Note: the PDK is modified. The flow below ran on IHP SG13G2 with a modified .lib file, in which the cells' delays, pin capacitances and power were randomly rescaled. The results are therefore not those of the original IHP SG13G2. The other PDK files (.lef, .gds, wire RC) are unchanged.

==> config.mk <==
export PLATFORM = ihp-sg13g2
export DESIGN_NAME = if_fetch_unit
export DESIGN_NICKNAME = d
export VERILOG_FILES = /design/src/rtl/if_fetch_unit.sv
export SDC_FILE = /design/constraint.sdc
export NUM_CORES = 1
export LEC_CHECK = 0
export BUFFER_PORTS_ARGS = -buffer_cell sg13g2_buf_2
export CORE_UTILIZATION = 53
export DETAILED_ROUTE_END_ITERATION = 8
export LIB_FILES = /design/modified/sg13g2_stdcell_typ_1p20V_25C.lib
export PLACE_DENSITY_LB_ADDON = 0.05
export SYNTH_ARGS = -nofsm -noshare
export SYNTH_HDL_FRONTEND = slang
export SYNTH_SLANG_ARGS = --single-unit
==> constraint.sdc <==
create_clock -name clk -period 1.4 [get_ports clk]
set_input_delay 0.28 -clock clk [delete_from_list [all_inputs] [get_ports clk]]
set_output_delay 0.28 -clock clk [all_outputs]
set_load 0.01 [all_outputs]
==> src/rtl/if_fetch_unit.sv <==
`default_nettype none
// ============================================================================
// Module      : if_fetch_unit
// Description : Instruction fetch unit with a credit-checked prefetch queue.
//               Issues sequential memory reads, queues the returned words
//               with their addresses, and flushes on a redirect while
//               discarding the responses still in flight.
// Revision    : 1.0 - initial release
// ============================================================================
module if_fetch_unit #(
    parameter int              PC_W     = 16,
    parameter int              INSTR_W  = 16,
    parameter int              QDEPTH   = 4,
    parameter logic [PC_W-1:0] RESET_PC = {PC_W{1'b1}}
) (
    input  logic               clk,
    input  logic               rst,
    input  logic               redirect,
    input  logic [PC_W-1:0]    redirect_pc,
    output logic               mem_req,
    output logic [PC_W-1:0]    mem_addr,
    input  logic               mem_gnt,
    input  logic               mem_rvalid,
    input  logic [INSTR_W-1:0] mem_rdata,
    output logic               out_valid,
    output logic [INSTR_W-1:0] out_instr,
    output logic [PC_W-1:0]    out_pc,
    input  logic               out_ready
);

    localparam int c_ptr_w = $clog2(QDEPTH);
    localparam int c_cnt_w = $clog2(QDEPTH + 1);
    localparam int c_sum_w = c_cnt_w + 2;
    localparam logic [c_sum_w-1:0] c_depth = c_sum_w'(QDEPTH);

    logic [PC_W-1:0]    r_fetch_pc;
    logic [PC_W-1:0]    r_resp_pc;
    logic [c_cnt_w-1:0] r_count;
    logic [c_cnt_w-1:0] r_outstanding;
    logic [c_cnt_w-1:0] r_stale;
    logic [c_ptr_w-1:0] r_wptr;
    logic [c_ptr_w-1:0] r_rptr;
    logic [INSTR_W-1:0] r_instr_q [QDEPTH];
    logic [PC_W-1:0]    r_pc_q    [QDEPTH];

    logic [c_sum_w-1:0] w_inflight;
    logic               w_grant;
    logic               w_live_rsp;
    logic               w_stale_rsp;
    logic               w_push;
    logic               w_pop;

    // Request credit and handshake decode. Stale responses also hold a
    // credit so that stale + outstanding can never exceed QDEPTH, which
    // keeps every counter inside its 0..QDEPTH range across any sequence
    // of back-to-back redirects.
    always_comb begin
        w_inflight  = c_sum_w'(r_count) + c_sum_w'(r_outstanding) + c_sum_w'(r_stale);
        mem_req     = !rst && !redirect && (w_inflight < c_depth);
        mem_addr    = r_fetch_pc;
        w_grant     = mem_req && mem_gnt;
        w_stale_rsp = mem_rvalid && (r_stale != '0);
        w_live_rsp  = mem_rvalid && (r_stale == '0);
        w_push      = w_live_rsp && !redirect;
        out_valid   = (r_count != '0);
        w_pop       = out_valid && out_ready;
        out_instr   = r_instr_q[r_rptr];
        out_pc      = r_pc_q[r_rptr];
    end

    // Fetch address, response address tracking, queue pointers and counters.
    always_ff @(posedge clk or posedge rst) begin
        if (rst) begin
            r_fetch_pc    <= RESET_PC;
            r_resp_pc     <= RESET_PC;
            r_count       <= '0;
            r_outstanding <= '0;
            r_stale       <= '0;
            r_wptr        <= '0;
            r_rptr        <= '0;
        end else if (redirect) begin
            // Everything still in flight (minus a response landing now)
            // becomes stale; the queue is emptied.
            r_fetch_pc    <= redirect_pc;
            r_resp_pc     <= redirect_pc;
            r_count       <= '0;
            r_outstanding <= '0;
            r_stale       <= r_stale + r_outstanding + c_cnt_w'(w_grant)
                             - c_cnt_w'(mem_rvalid);
            r_wptr        <= '0;
            r_rptr        <= '0;
        end else begin
            if (w_grant) begin
                r_fetch_pc <= r_fetch_pc + PC_W'(1);
            end
            r_outstanding <= r_outstanding + c_cnt_w'(w_grant) - c_cnt_w'(w_live_rsp);
            r_stale       <= r_stale - c_cnt_w'(w_stale_rsp);
            r_count       <= r_count + c_cnt_w'(w_push) - c_cnt_w'(w_pop);
            if (w_push) begin
                r_wptr    <= r_wptr + c_ptr_w'(1);
                r_resp_pc <= r_resp_pc + PC_W'(1);
            end
            if (w_pop) begin
                r_rptr <= r_rptr + c_ptr_w'(1);
            end
        end
    end

    // Queue storage: instruction word paired with the address it came from.
    always_ff @(posedge clk) begin
        if (w_push) begin
            r_instr_q[r_wptr] <= mem_rdata;
            r_pc_q[r_wptr]    <= r_resp_pc;
        end
    end

endmodule
`default_nettype wire
==> ihp-sg13g2_excerpts/config.mk <==
# From ihp-sg13g2/config.mk (excerpt)
# A value set with ?= is a default, which the design's own settings replace.
export DONT_USE_CELLS += \
sg13g2_lgcp_1 \
sg13g2_sighold \
sg13g2_slgcp_1 \
sg13g2_dfrbp_2
export MIN_ROUTING_LAYER    ?= Metal2
export MAX_ROUTING_LAYER    ?= Metal5
==> ihp-sg13g2_excerpts/tech.lef <==
# From ihp-sg13g2/lef/sg13g2_tech.lef (excerpt)
LAYER Metal2
  TYPE ROUTING ;
  DIRECTION VERTICAL ;
  PITCH 0.48 ;
  WIDTH 0.20 ;
END Metal2
LAYER Metal3
  TYPE ROUTING ;
  DIRECTION HORIZONTAL ;
  PITCH 0.42 ;
  WIDTH 0.20 ;
END Metal3
LAYER Metal4
  TYPE ROUTING ;
  DIRECTION VERTICAL ;
  PITCH 0.48 ;
  WIDTH 0.20 ;
END Metal4
LAYER Metal5
  TYPE ROUTING ;
  DIRECTION HORIZONTAL ;
  PITCH 0.42 ;
  WIDTH 0.20 ;
END Metal5
# From ihp-sg13g2/lef/sg13g2_stdcell.lef (excerpt)
SITE CoreSite
  CLASS CORE ;
  SIZE 0.48 BY 3.78 ;
END CoreSite
==> ihp-sg13g2_excerpts/setRC.tcl <==
# From ihp-sg13g2/setRC.tcl (excerpt)
# Resistance in kohm and capacitance in pF, per um of wire. Final timing uses extracted values instead.
set_layer_rc -layer Metal2 -resistance 2.53519E-03 -capacitance 1.69121E-04
set_layer_rc -layer Metal3 -resistance 1.54329E-03 -capacitance 1.82832E-04
set_layer_rc -layer Metal4 -resistance 6.31424E-04 -capacitance 1.66454E-04
set_layer_rc -layer Metal5 -resistance 6.84051E-04 -capacitance 8.57431E-05
set_wire_rc -signal -resistance 2.07259E-03 -capacitance 1.73072E-04
set_wire_rc -clock -resistance 2.48603E-03 -capacitance 1.44812E-04
==> ihp-sg13g2_excerpts/modified/cells.lib <==
/* modified .lib (not the original values) */
/* An excerpt, not the whole library; the values are the modified ones that the flow read. It holds,
   for a selection of cell families, the type with the most total area after synthesis of the first
   run. Some cells of the worst setup path after synthesis of the first run are included. Delay
   tables are given for some arcs of that path, cut to the rows and columns near its slews and
   loads. Of an arc's conditions, only those that set its delay on the path are kept. The other
   tables are samples, cut to their first index points. Everything else is left out. */
/* /design/modified/sg13g2_stdcell_typ_1p20V_25C.lib (modified) */
library (sg13g2_stdcell_typ_1p20V_25C) {
  delay_model : table_lookup;
  capacitive_load_unit (1,pf);
  leakage_power_unit : "1pW";
  time_unit : "1ns";
  voltage_unit : "1V";
  input_threshold_pct_fall : 50;
  input_threshold_pct_rise : 50;
  nom_voltage : 1.2;
  output_threshold_pct_fall : 50;
  output_threshold_pct_rise : 50;
  slew_lower_threshold_pct_fall : 20;
  slew_lower_threshold_pct_rise : 20;
  slew_upper_threshold_pct_fall : 80;
  slew_upper_threshold_pct_rise : 80;
  power_lut_template (POWER_7x7ds1) {
    variable_1 : input_transition_time;
    variable_2 : total_output_net_capacitance;
  }
  lu_table_template (TIMING_DELAY_7x7ds1) {
    variable_1 : input_net_transition;
    variable_2 : total_output_net_capacitance;
  }
  power_lut_template (passive_POWER_7x1ds1) {
    variable_1 : input_transition_time;
  }
  cell (sg13g2_a21oi_1) {
    area : 9.072;
    cell_leakage_power : 156.833;
    pin (Y) {
      direction : "output";
      function : "!((A1*A2)+B1)";
      timing () {
        related_pin : "A2";
        timing_sense : negative_unate;
        timing_type : combinational;
        cell_rise (TIMING_DELAY_7x7ds1) {
          index_1 ("0.0186, 0.0966");
          index_2 ("0.001, 0.0234, 0.039");
          values ( \
            "0.0417586, 0.141703, 0.210366", \
            "0.0631746, 0.166924, 0.235695" \
          );
        }
      }
    }
    pin (A1) {
      direction : "input";
      capacitance : 0.00340573;
    }
    pin (A2) {
      direction : "input";
      capacitance : 0.00344592;
    }
    pin (B1) {
      direction : "input";
      capacitance : 0.00325247;
    }
  }
  cell (sg13g2_and2_1) {
    area : 9.072;
    cell_leakage_power : 213.296;
    pin (X) {
      direction : "output";
      function : "(A*B)";
      timing () {
        related_pin : "A";
        timing_sense : positive_unate;
        timing_type : combinational;
        cell_rise (TIMING_DELAY_7x7ds1) {
          index_1 ("0.0186, 0.0966");
          index_2 ("0.001, 0.0234");
          values ( \
            "0.053701, 0.109416", \
            "0.0797746, 0.136278" \
          );
        }
      }
    }
    pin (A) {
      direction : "input";
      capacitance : 0.00241543;
    }
    pin (B) {
      direction : "input";
      capacitance : 0.00240931;
    }
  }
  cell (sg13g2_buf_1) {
    area : 7.2576;
    cell_leakage_power : 95.9758;
    pin (X) {
      direction : "output";
      function : "A";
    }
    pin (A) {
      direction : "input";
      capacitance : 0.00242183;
    }
  }
  cell (sg13g2_buf_4) {
    area : 14.5152;
    pin (X) {
      direction : "output";
      function : "A";
      timing () {
        related_pin : "A";
        timing_sense : positive_unate;
        timing_type : combinational;
        cell_rise (TIMING_DELAY_7x7ds1) {
          index_1 ("0.0186, 0.0966, 0.174");
          index_2 ("0.001, 0.0936, 0.156");
          values ( \
            "0.0453521, 0.0937421, 0.121916", \
            "0.0720397, 0.121187, 0.149214", \
            "0.0909242, 0.141654, 0.169573" \
          );
        }
      }
    }
    pin (A) {
      direction : "input";
      capacitance : 0.0039613;
    }
  }
  cell (sg13g2_dfrbpq_1) {
    area : 48.9888;
    cell_leakage_power : 714.722;
    pin (Q) {
      direction : "output";
      function : "IQ";
      timing () {
        related_pin : "CLK";
        timing_sense : non_unate;
        timing_type : rising_edge;
        cell_rise (TIMING_DELAY_7x7ds1) {
          index_1 ("0.0186, 0.0966");
          index_2 ("0.001, 0.0234");
          values ( \
            "0.0984766, 0.13958", \
            "0.122146, 0.163612" \
          );
        }
      }
    }
    pin (CLK) {
      direction : "input";
      capacitance : 0.00307434;
      internal_power () {
        rise_power (passive_POWER_7x1ds1) {
          index_1 ("0.0186, 0.0966, 0.174");
          values ( \
            "0.0102735, 0.00991427, 0.00993882" \
          );
        }
      }
    }
    pin (D) {
      direction : "input";
      capacitance : 0.00157578;
    }
    pin (RESET_B) {
      direction : "input";
      capacitance : 0.00564619;
    }
    ff (IQ,IQN) {
      clear : "RESET_B'";
      clocked_on : "CLK";
      next_state : "D";
    }
  }
  cell (sg13g2_inv_1) {
    area : 5.4432;
    cell_leakage_power : 64.8933;
    pin (Y) {
      direction : "output";
      function : "!(A)";
      timing () {
        related_pin : "A";
        timing_sense : negative_unate;
        timing_type : combinational;
        cell_rise (TIMING_DELAY_7x7ds1) {
          index_1 ("0.0186, 0.0966, 0.174");
          index_2 ("0.001, 0.0234, 0.039");
          values ( \
            "0.0133671, 0.055183, 0.0832891", \
            "0.0258917, 0.0827964, 0.112022", \
            "0.0321485, 0.10467, 0.137304" \
          );
        }
      }
    }
    pin (A) {
      direction : "input";
      capacitance : 0.00237998;
    }
  }
  cell (sg13g2_mux4_1) {
    area : 38.1024;
    cell_leakage_power : 734.661;
    pin (X) {
      direction : "output";
      function : "(A0*(!S0*!S1))+(A1*(S0*!S1))+(A2*(!S0*S1))+(A3*(S0*S1))";
      timing () {
        related_pin : "A0";
        timing_sense : positive_unate;
        timing_type : combinational;
        cell_rise (TIMING_DELAY_7x7ds1) {
          index_1 ("0.0186, 0.0966");
          index_2 ("0.001, 0.0234, 0.039");
          values ( \
            "0.141618, 0.22369, 0.270006", \
            "0.175559, 0.257771, 0.304104" \
          );
        }
      }
      internal_power () {
        related_pin : "S1";
        rise_power (POWER_7x7ds1) {
          index_1 ("0.0186, 0.0966");
          index_2 ("0.001, 0.0234");
          values ( \
            "0.00966741, 0.0100564", \
            "0.0100488, 0.01052" \
          );
        }
      }
    }
    pin (A0) {
      direction : "input";
      capacitance : 0.00297717;
    }
    pin (A1) {
      direction : "input";
      capacitance : 0.00295292;
    }
    pin (A2) {
      direction : "input";
      capacitance : 0.00297572;
    }
    pin (A3) {
      direction : "input";
      capacitance : 0.00304181;
    }
    pin (S0) {
      direction : "input";
      capacitance : 0.00882619;
    }
    pin (S1) {
      direction : "input";
      capacitance : 0.00536931;
    }
  }
  cell (sg13g2_nand2_1) {
    area : 7.2576;
    cell_leakage_power : 139.742;
    pin (Y) {
      direction : "output";
      function : "!(A*B)";
    }
    pin (A) {
      direction : "input";
      capacitance : 0.00352083;
    }
    pin (B) {
      direction : "input";
      capacitance : 0.00363331;
    }
  }
  cell (sg13g2_nand2_2) {
    area : 10.8864;
    pin (Y) {
      direction : "output";
      function : "!(A*B)";
      timing () {
        related_pin : "A";
        timing_sense : negative_unate;
        timing_type : combinational;
        cell_fall (TIMING_DELAY_7x7ds1) {
          index_1 ("0.174, 0.3294, 0.6408");
          index_2 ("0.001, 0.0468, 0.078");
          values ( \
            "0.0616686, 0.20996, 0.282824", \
            "0.0778622, 0.267665, 0.352843", \
            "0.101328, 0.353666, 0.461792" \
          );
        }
      }
    }
    pin (A) {
      direction : "input";
      capacitance : 0.00682178;
    }
    pin (B) {
      direction : "input";
      capacitance : 0.00697002;
    }
  }
  cell (sg13g2_nor2_1) {
    area : 7.2576;
    cell_leakage_power : 116.093;
    pin (Y) {
      direction : "output";
      function : "!(A+B)";
    }
    pin (A) {
      direction : "input";
      capacitance : 0.00276702;
    }
    pin (B) {
      direction : "input";
      capacitance : 0.00265634;
    }
  }
  cell (sg13g2_nor2b_2) {
    area : 12.7008;
    pin (Y) {
      direction : "output";
      function : "!(A+!B_N)";
      timing () {
        related_pin : "B_N";
        timing_sense : positive_unate;
        timing_type : combinational;
        cell_rise (TIMING_DELAY_7x7ds1) {
          index_1 ("0.0186, 0.0966, 0.174");
          index_2 ("0.001, 0.0468");
          values ( \
            "0.0691304, 0.188304", \
            "0.102594, 0.221872", \
            "0.12481, 0.244786" \
          );
        }
      }
    }
    pin (A) {
      direction : "input";
      capacitance : 0.0051612;
    }
    pin (B_N) {
      direction : "input";
      capacitance : 0.00243923;
    }
  }
  cell (sg13g2_o21ai_1) {
    area : 9.072;
    cell_leakage_power : 151.968;
    pin (Y) {
      direction : "output";
      function : "!((A1+A2)*B1)";
      timing () {
        related_pin : "A1";
        timing_sense : negative_unate;
        timing_type : combinational;
        cell_rise (TIMING_DELAY_7x7ds1) {
          index_1 ("0.0186, 0.0966");
          index_2 ("0.001, 0.0234, 0.039");
          values ( \
            "0.0461206, 0.154303, 0.228379", \
            "0.0657903, 0.176662, 0.250934" \
          );
        }
      }
      internal_power () {
        related_pin : "B1";
        rise_power (POWER_7x7ds1) {
          index_1 ("0.0186, 0.0966, 0.174");
          index_2 ("0.001, 0.0234, 0.039");
          values ( \
            "0.00205411, 0.00267701, 0.00266777", \
            "0.00186809, 0.00239073, 0.002438", \
            "0.00204793, 0.00221528, 0.00238067" \
          );
        }
      }
    }
    pin (A1) {
      direction : "input";
      capacitance : 0.00337155;
    }
    pin (A2) {
      direction : "input";
      capacitance : 0.0033406;
    }
    pin (B1) {
      direction : "input";
      capacitance : 0.00320963;
    }
  }
  cell (sg13g2_or4_1) {
    area : 14.5152;
    cell_leakage_power : 136.52;
    pin (X) {
      direction : "output";
      function : "(A+B+C+D)";
      timing () {
        related_pin : "D";
        timing_sense : positive_unate;
        timing_type : combinational;
        cell_fall (TIMING_DELAY_7x7ds1) {
          index_1 ("0.0186, 0.0966, 0.174");
          index_2 ("0.001, 0.0234");
          values ( \
            "0.118202, 0.191049", \
            "0.139924, 0.213068", \
            "0.16006, 0.233539" \
          );
        }
      }
    }
    pin (A) {
      direction : "input";
      capacitance : 0.0024067;
    }
    pin (B) {
      direction : "input";
      capacitance : 0.00232235;
    }
    pin (C) {
      direction : "input";
      capacitance : 0.00229188;
    }
    pin (D) {
      direction : "input";
      capacitance : 0.00221553;
    }
  }
  cell (sg13g2_tiehi) {
    area : 7.2576;
    cell_leakage_power : 51.0982;
    pin (L_HI) {
      direction : "output";
      function : "1";
    }
  }
  cell (sg13g2_xnor2_1) {
    area : 14.5152;
    cell_leakage_power : 227.877;
    pin (Y) {
      direction : "output";
      function : "!(A^B)";
    }
    pin (A) {
      direction : "input";
      capacitance : 0.00640884;
    }
    pin (B) {
      direction : "input";
      capacitance : 0.00580067;
    }
  }
  cell (sg13g2_xor2_1) {
    area : 14.5152;
    pin (X) {
      direction : "output";
      function : "(A^B)";
      timing () {
        related_pin : "B";
        timing_sense : positive_unate;
        timing_type : combinational;
        when : "!A";
        cell_fall (TIMING_DELAY_7x7ds1) {
          index_1 ("0.0186, 0.0966");
          index_2 ("0.001, 0.0234, 0.039");
          values ( \
            "0.0647716, 0.113501, 0.141654", \
            "0.0897424, 0.139627, 0.168021" \
          );
        }
      }
    }
    pin (A) {
      direction : "input";
      capacitance : 0.00654961;
    }
    pin (B) {
      direction : "input";
      capacitance : 0.0058546;
    }
  }
}
(results with the modified .lib)
# == Word-level counts from Yosys, hierarchy flattened ==
# Memory sizes are Yosys's and may differ from the RTL's.
# Cells that the tools add are included.
# totals
reg_bits,45
mem_bits_rw,128
out_inout_bits,50
n_memories,2
# mem_list
name,words,width,read_ports,rd_clocked_by_memory_dff,wr,line_no,text
r_instr_q,4,16,1,0,1,43,logic [INSTR_W-1:0] r_instr_q [QDEPTH];
r_pc_q,4,16,1,0,1,44,logic [PC_W-1:0] r_pc_q [QDEPTH];
# classes
addsub,14
magnitude_cmp,1
muxes,13
reduce_logical,15
# op_table
operator,n
$mux 16,4
$add 16x1->16 const B,2
$sub 3x1->3,4
$add 3x1->3,3
$mux 3,3
$mux 2,4
$logic_and 1x1->1,7
$reduce_bool 2->1,3
$reduce_bool 3->1,2
$add 4x3->5,1
$lt 5x3->1 const B,1
$add 2x1->2 const B,2
$add 3x3->4,1
$add 3x3->3,1
$logic_not 3->1,1
$logic_not 1->1,2
$mux 1,2

# == Longest topological paths before layout ==
# Gate-level depths: netlist of the first run.
# logic_depth
ltp_word,8
ltp_mapped,11
ltp_nobuf,7

# == Worst setup path after synthesis of the first run ==
# No wires, ideal clock.
# synth_path
path_type,in2reg
start,in mem_rvalid
end,reg r_resp_pc[15]
setup_time_ns,0.075
t_arrival_ns,1.287
path_slack_ns,0.037
path_stages,9
path_buffers,2
cell_sequence,buf_4 > nor2b_2 > buf_4 > nand4_1 > nor4_2 > nand2_2 > or4_1 > xor2_1 > a21oi_1
# synth_via
elab_chain_len,3
# synth_rtl
item,line_no,text
start: declaration,23,"input logic mem_rvalid,"
$logic_and 1x1->1,63,w_live_rsp = mem_rvalid && (r_stale == '0);
$logic_and 1x1->1,64,w_push = w_live_rsp && !redirect;
$reduce_bool 2->1 (no source line),-,
end signal: assignment,85,r_resp_pc <= redirect_pc;
end signal: assignment,101,r_resp_pc <= r_resp_pc + PC_W'(1);
end: declaration,37,logic [PC_W-1:0] r_resp_pc;
# No other way between the ends.
# A chain may end at the register's enable or synchronous reset.

# == Final worst setup path of the first run ==
# layout_path
start,reg r_rptr[0]
end,out out_pc[3]
# layout_via
elab_chain_len,1
# layout_rtl
item,line_no,text
start: declaration,42,logic [c_ptr_w-1:0] r_rptr;
start signal: assignment,104,r_rptr <= r_rptr + c_ptr_w'(1);
$mem_v2 4x16,-,
end: declaration,27,"output logic [PC_W-1:0] out_pc,"
# No other way between the ends.

# == Cells and area after synthesis of the first run, for the excerpt's cell types ==
# synth_cells_by_type
cell,n,total_area_um2
dfrbpq_1,173,8475.1
mux4_1,32,1219.3
o21ai_1,85,771.1
nand2_1,86,624.2
buf_1,58,420.9
xnor2_1,23,333.8
a21oi_1,36,326.6
nor2_1,37,268.5
inv_1,28,152.4
and2_1,13,117.9
xor2_1,7,101.6
buf_4,4,58.1
or4_1,3,43.5
nor2b_2,1,12.7
nand2_2,1,10.9
tiehi,1,7.3
types not in the excerpt (18),136,1968.4
total,724,14912.3

# == Slew, load and delay along the worst setup path after synthesis of the first run ==
# No wires, ideal clock.
# synth_launch
path_type,in2reg
input_arrival_ns,0.2800
# synth_arcs
cell,pins,edge_in_out,in_slew_ns,fanout,load_cap_pF,arc_delay_ns
buf_4,A->X,rise->rise,0.0000,6,0.0176,0.0476
nor2b_2,B_N->Y,rise->rise,0.0219,1,0.0041,0.0787
buf_4,A->X,rise->rise,0.0322,8,0.0256,0.0629
nand4_1,B->Y,rise->fall,0.0275,4,0.0156,0.1943
nor4_2,C->Y,fall->rise,0.2079,4,0.0200,0.2260
nand2_2,A->Y,rise->fall,0.2110,4,0.0160,0.1172
or4_1,D->X,fall->fall,0.0909,1,0.0058,0.1539
xor2_1,B->X,fall->fall,0.0428,1,0.0034,0.0778
a21oi_1,A2->Y,fall->rise,0.0362,1,0.0016,0.0491
# synth_capture
t_arrival_ns,1.2874
required_time_ns,1.3247
path_slack_ns,0.0373

(results with the modified .lib)
==> flow_summary.yaml, run 1 <==
critical_path:
  r2r_cells: 7
  max_stage_delay_ns: 0.32
  worst-r2r-setup-slack_ns: 0.21
  cp_data_arrival_time_ns: 1.03
  worst_r2r_endpoint: "mem_addr[10]$_DFFE_PP1P_"
  worstPathRequired_ns: 1.12
  cp_cell_sequence: "buf_1 > mux4_1 > buf_2"
  worst_path_max_delay_cell: "mux4_1"
  cp-startpoint: "r_rptr[0]$_DFFE_PP0P_"
  crit_fanout: 8
  crit_type: "register to output pin"
  crit_path_start_kind: "register"
  critPathCaptureType: "output pin"
  r2r_start: "r_stale[1]$_DFF_PP0_"
timing:
  rsz0062_at_grt: "no"
  setup_tns_ns: 0
  tightest_slew_ns: 0.219
  slew_viol_final: 0
  timing.hold.ws_ns: 0.153
  max_freq_mhz: 763
  clock_skew_ns: 0.00472
  setup_viol: 0
  min_period_ns: 1.31
  post-route-period-util_pct: 93.6
  slew_headroom_pct: 91.2
  drv_fanout: 1
  hold_viol: 0
yosys:
  avgSynthCellArea_um2: 20.6
  synth_comb_area_leader: "multiplexers"
  synth_seq_area_share_pct: 56.8
  synth_compound_area_share_pct: 8.25
  synthSimpleGateAreaFrac_pct: 11.4
  synthMuxAreaShare_pct: 16.1
  synth_ff_type: "dfrbpq_1"
  synth-seq-cells: 173
  synthCells: 724
  synth_cell_types: 34
  ys_warn_count: 1
  syn-cell-area_um2: 14900
  synth-xor-area-share_pct: 2.92
power:
  irDropWorstVdd_uv: 12600
  power_density_nw_per_um2: 949
  power_leakage_nw: 712
global_route:
  grt_pass1_vias: 6471
  grt-ovfl-total: 0
  grt_pass1_wl_mm: 42.4
  grt_max_degree: 17
  grt_usage_pct: 8.79
  antenna_found_initial: 0
detailed_routing:
  dr.pass1.iters: 4
  wl_metal2_mm: 14.3
  totalWireLength_mm: 26.5
  routedWlPerCell_um: 26.0
  routed_via_density: 5.82
  highest_layer: "Metal4"
  drc: 0
  num_vias: 5927
  ant_nets: 0
  dr_wl_metal4_um: 530
  metal3_length_mm: 11.7
  first_iter_violations: 310
die:
  start_util_pct: 53.7
  pin_count: 88
  die_h_um: 203
  core_um2: 27800
  die_area_um2: 41100
  fp-row-count: 44
  die-width_um: 203
  tap_cells: 0
outcome:
  status: "finished, violations left"
  violations: "fanout limit"
cts:
  postCtsSetupBuffers: 0
  clockBufferDepth: 3
  cts_buffers: 49
  cts_hold_buf: 0
  cts_resized: 0
  insertion_delay_ns: 0.23
  root_buffer: "buf_8"
  htreeDepth: 5
  cts_sinks: 173
  cts.clk_slew.worst_paths_ns: 0.02
  cts_tree: "built"
cells_and_area:
  fin_area_um2: 18400
  areaGrowthSynthToFinish_pct: 23.2
  insertedDiodeCount: 0
  final_nets: 1046
  drive_gt1_share_pct: 16.7
place:
  numPortBuffers: 87
  placed_area_um2: 16700
  dpl.hpwl_mm: 19.9
  place_congestion: 0.500
job:
  drv_cap: 0
hold_path:
  min_path_type: "input port to register"
  worst_hold_path.num_cells: 2
  holdPathEnd: "mem_addr[3]$_DFFE_PP1P_"
  hp-start: "redirect_pc[3]"
flip-flops by register name, summed over array words and instances (netlist names):
name           flops
r_wptr             2
r_instr_q         64
r_rptr             2
r_stale            3
mem_addr          16
r_count            3
r_resp_pc         16
r_pc_q            64
r_outstanding      3
cell families after synthesis:
logic type / count (synthesis)
AOI/OAI and AO/OA: 132
xor gates and xnor gates: 30
buffers and inverters: 92
DFF: 173
muxes: 97
other: 1
and+or+nand+nor: 199
metal layers:
| metal | up-vias | GRT usage (%) |
|---|---|---|
| Metal1 | 3130 | - |
| Metal3 | 72 | 13.8 |
| Metal5 | - | 0 |
| Metal2 | 2725 | 22.2 |
| Metal4 | 0 | 0 |
metrics by stage:
| stage | total power, W | util (%) | std cells | setup slack, ns |
|---|---|---|---|---|
| finish | 0.0174 | 66.1 | 1019 | 0.0892 |
| global route | 0.0181 | 66.1 | 1019 | 0.0196 |
| CTS | 0.0175 | 66.1 | 1019 | 0.0648 |
| detailed placement | 0.0113 | 60.3 | 957 | 0.0200 |
| global placement | 0.0112 | 60.3 | 957 | 0.0400 |
| floorplan | 0.0102 | - | 851 | 0.0373 |
Yosys cell counts (5+ instances only):
library cell	count	area [um2]
nor2_1	37	269
nand3_1	5	45.4
dfrbpq_1	173	8480
a21oi_1	36	327
xnor2_1	23	334
and2_1	13	118
mux4_1	32	1220
inv_1	28	152
nor2b_1	5	45.4
mux2_1	65	1180
xor2_1	7	102
nand4_1	7	76.2
nand2_1	86	624
buf_1	58	421
o21ai_1	85	771
a22oi_1	7	75.9
nand2b_1	8	72.6
nor4_1	6	65.3
nor3_1	14	127
where the power goes:
group | internal [W] | total, W | switching, W
Clock | 0.00452 | 0.00623 | 0.00171
Sequential | 0.00750 | 0.00798 | 0.000479
Combinational | 0.00193 | 0.00323 | 0.00130
critical path: cells and delay by family (launching register included):
kind	cells	cell delay [ns]
multiplexers	1	0.32
buffers and inverters	2	0.27
flip-flops	1	0.22
cell usage in the layout, fill, tap and decap left out, types with 13 or more instances in the layout:
| cell type | instances |
|---|---|
| mux4_1 | 32 |
| mux2_1 | 65 |
| buf_1 | 71 |
| dfrbpq_1 | 173 |
| nor2_1 | 37 |
| o21ai_1 | 85 |
| buf_2 | 110 |
| xnor2_1 | 23 |
| nor3_1 | 14 |
| buf_16 | 16 |
| buf_8 | 33 |
| and2_1 | 13 |
| inv_1 | 28 |
| nand2_1 | 86 |
| tiehi | 128 |
| a21oi_1 | 36 |
worst max-delay path by stage:
| stage | endpoint | cells past startpoint |
|---|---|---|
| 2_1_floorplan | r_resp_pc[15]$_DFFE_PP1P_ | 9 |
| 3_3_place_gp | mem_addr[11]$_DFFE_PP1P_ | 9 |
| 3_5_place_dp | mem_addr[10]$_DFFE_PP1P_ | 9 |
| 4_1_cts | out_pc[3] | 3 |
| 5_1_grt | out_pc[3] | 3 |
| 6_report | out_pc[3] | 3 |
layout make-up:
class | instances | area, um2
Timing Repair Buffer | 170 | 1420
Clock buffer | 62 | 1620
Sequential cell | 173 | 8480
Multi-Input combinational cell | 458 | 5770
Fill cell | 1299 | 9410
Inverter | 28 | 152
Tie cell | 128 | 929
Power figures use the tool's default switching activity.
==> inputs of run 2 (changes only) <==
--- a/config.mk
+++ b/config.mk
@@ -6,10 +6,11 @@
 export NUM_CORES = 1
 export LEC_CHECK = 0
 export BUFFER_PORTS_ARGS = -buffer_cell sg13g2_buf_2
-export CORE_UTILIZATION = 53
+export CORE_UTILIZATION = 58
 export DETAILED_ROUTE_END_ITERATION = 8
 export LIB_FILES = /design/modified/sg13g2_stdcell_typ_1p20V_25C.lib
 export PLACE_DENSITY_LB_ADDON = 0.05
+export SETUP_SLACK_MARGIN = 0.15
 export SYNTH_ARGS = -nofsm -noshare
 export SYNTH_HDL_FRONTEND = slang
 export SYNTH_SLANG_ARGS = --single-unit
==> constraint.sdc (replaced) <==
create_clock -name clk -period 1.3 [get_ports clk]
set_input_delay 0.26 -clock clk [delete_from_list [all_inputs] [get_ports clk]]
set_output_delay 0.26 -clock clk [all_outputs]
set_load 0.01 [all_outputs]
(results with the modified .lib)
==> run 2 against run 1 <==
Compared with the run above: the flow still finishes with violations (fanout limit); clock skew barely moved; power is 8.5% higher; via count grew 3.1%; critical path depth increased by 1; final cell count up 0.88%; global-route usage increased by 0.51 points; wire length decreased by 0.31%; sequential share of layout area is 0.64 points lower; cell area rose by 1.5%; highest routed layer unchanged; sequential power is 7.8% higher; critical path type unchanged.
==> flow_summary.yaml, run 2 (synthesis results as in run 1) <==
critical_path:
  critPathCaptureType: "output pin"
  crit_type: "register to output pin"
  max_stage_delay_ns: 0.24
  crit_fanout: 7
  cp_data_arrival_time_ns: 0.83
  worst_path_max_delay_cell: "mux4_1"
  path_delay_family: "multiplexers"
  r2r_cells: 9
  worstPathRequired_ns: 1.04
  cp_cell_sequence: "buf_8 > buf_4 > mux4_1 > buf_2"
  crit_path_start_kind: "register"
  cp.buffers_inverters: 3
  worst_r2r_endpoint: "mem_addr[11]$_DFFE_PP1P_"
  cp-startpoint: "r_rptr[0]$_DFFE_PP0P_"
  worst-r2r-setup-slack_ns: 0.25
  r2r_start: "r_stale[1]$_DFF_PP0_"
  cp_num_cells: 4
  crit_path_end: "out_instr[1]"
place:
  dpl.hpwl_mm: 19.8
  place_congestion: 0.511
  numPortBuffers: 87
  dp.cells: 959
cells_and_area:
  final_util_pct: 73.5
  mostFrequentLayoutCells: "dfrbpq_1 (170), tiehi (128), buf_2 (117)"
  fin_cells: 1028
  drive_gt1_share_pct: 19.5
  areaGrowthSynthToFinish_pct: 25.0
  reg_top3: "r_instr_q x64, r_pc_q x64"
  final_nets: 1055
  insertedDiodeCount: 0
  final_common_cell: "dfrbpq_1"
timing:
  hold_viol: 0
  slew_headroom_pct: 92.5
  clock_skew_ns: 0.00485
  setup_viol: 0
  slew_viol_final: 0
  setup_tns_ns: 0
  rsz0062_at_grt: "no"
  min_period_ns: 1.09
  drv_fanout: 1
  post-route-period-util_pct: 84.0
  tightest_slew_ns: 0.188
  max_freq_mhz: 916
detailed_routing:
  ant_nets: 0
  routedWlPerCell_um: 25.7
  dr.pass1.iters: 4
  drc: 0
  num_vias: 6109
  first_iter_violations: 371
  totalWireLength_mm: 26.4
  routed_via_density: 5.94
cts:
  cts_sinks: 173
  cts_tree: "built"
  clockBufferDepth: 3
  cts.clk_slew.worst_paths_ns: 0.02
  insertion_delay_ns: 0.23
  htreeDepth: 5
  cts_buffers: 49
  root_buffer: "buf_8"
power:
  power_density_nw_per_um2: 1010
  finalPower_w: 0.0189
  irDropWorstVdd_uv: 10400
  power_leakage_nw: 573
hold_path:
  min_path_type: "input port to register"
global_route:
  grt_max_degree: 17
  grt_pass1_wl_mm: 42.2
  grt_pass1_vias: 6388
  antenna_found_initial: 0
  grt_usage_pct: 9.30
  grt-ovfl-total: 0
die:
  start_util_pct: 58.8
  die_h_um: 195
  tap_cells: 0
  fp-row-count: 42
  pin_count: 88
  die-width_um: 195
  core_um2: 25400
  die_area_um2: 38200
outcome:
  violations: "fanout limit"
  status: "finished, violations left"
job:
  drv_cap: 0
-- run 2: cell count changes in the layout (fill, tap and decap cells not counted), moves of 3 or more --
cell	delta
nor2_1	-3
buf_1	-10
buf_8	+5
buf_4	+7
nor4_1	-3
nor2_2	+3
dfrbpq_1	-3
dfrbpq_2	+3
buf_2	+7
nor4_2	+3
-- run 2: layout make-up --
cell class / count / area [um2]
clock buffers: 62 / 1620
fillers: 1070 / 6740
inverters: 28 / 152
multi-input cells: 458 / 5820
flip-flops and latches: 173 / 8480
tie cells: 128 / 929
repair buffers: 179 / 1630
-- run 2: power breakdown --
part | internal [W] | switching [W]
clock network | 0.00487 | 0.00185
registers | 0.00808 | 0.000518
logic | 0.00216 | 0.00144
total | 0.0151 | 0.00381
-- run 2: worst min path at each step --
stage                     cells past startpoint  slack (ns)                     from                        to
after floorplan                               2        0.18   r_pc_q[1][0]$_DFFE_PP_    r_pc_q[1][0]$_DFFE_PP_
after global placement                        2        0.18  r_pc_q[1][14]$_DFFE_PP_   r_pc_q[1][14]$_DFFE_PP_
after detailed placement                      2        0.19   r_pc_q[2][2]$_DFFE_PP_    r_pc_q[2][2]$_DFFE_PP_
after CTS                                     2        0.12           redirect_pc[2]  r_resp_pc[2]$_DFFE_PP1P_
after global routing                          2        0.12           redirect_pc[2]  r_resp_pc[2]$_DFFE_PP1P_
final                                         2        0.14           redirect_pc[2]  r_resp_pc[2]$_DFFE_PP1P_
-- run 2: worst register-to-register path, stage delays in order, from the launching register on --
cell,delay [ns]
dfrbpq_2,0.14
o21ai_1,0.08
nand4_1,0.11
buf_1,0.08
nor3_2,0.06
buf_2,0.09
nand2_2,0.12
nor4_2,0.14
xnor2_1,0.10
a21oi_1,0.06
-- run 2: repair_timing --
| item | 4_1_cts | 5_1_grt |
|---|---|---|
| setup endpoints to repair | 24 | 36 |
| hold buffers | 0 | 0 |
| resized for setup | 3 | 15 |
| setup buffers | 0 | 7 |
| pin swaps | 0 | 3 |
-- run 2: metrics by stage --
stage | instance area (um2) | hold slack (ns) | setup slack, ns
floorplan | 15900 | 0.177 | 0.0136
global placement | 16900 | 0.183 | 0.113
detailed placement | 16900 | 0.187 | 0.0202
CTS | 18500 | 0.125 | 0.113
global route | 18600 | 0.120 | 0.151
finish | 18600 | 0.137 | 0.208
-- run 2: routing by layer --
metal / part of all wire (%) / vias to the layer above / global-route usage (%) / routed length, um
Metal1: - / 3153 / - / -
Metal4: 2.4 / 0 / 0 / 635
Metal3: 44 / 125 / 14.6 / 11600
Metal5: 0 / - / 0 / 0
Metal2: 54 / 2831 / 23.6 / 14100
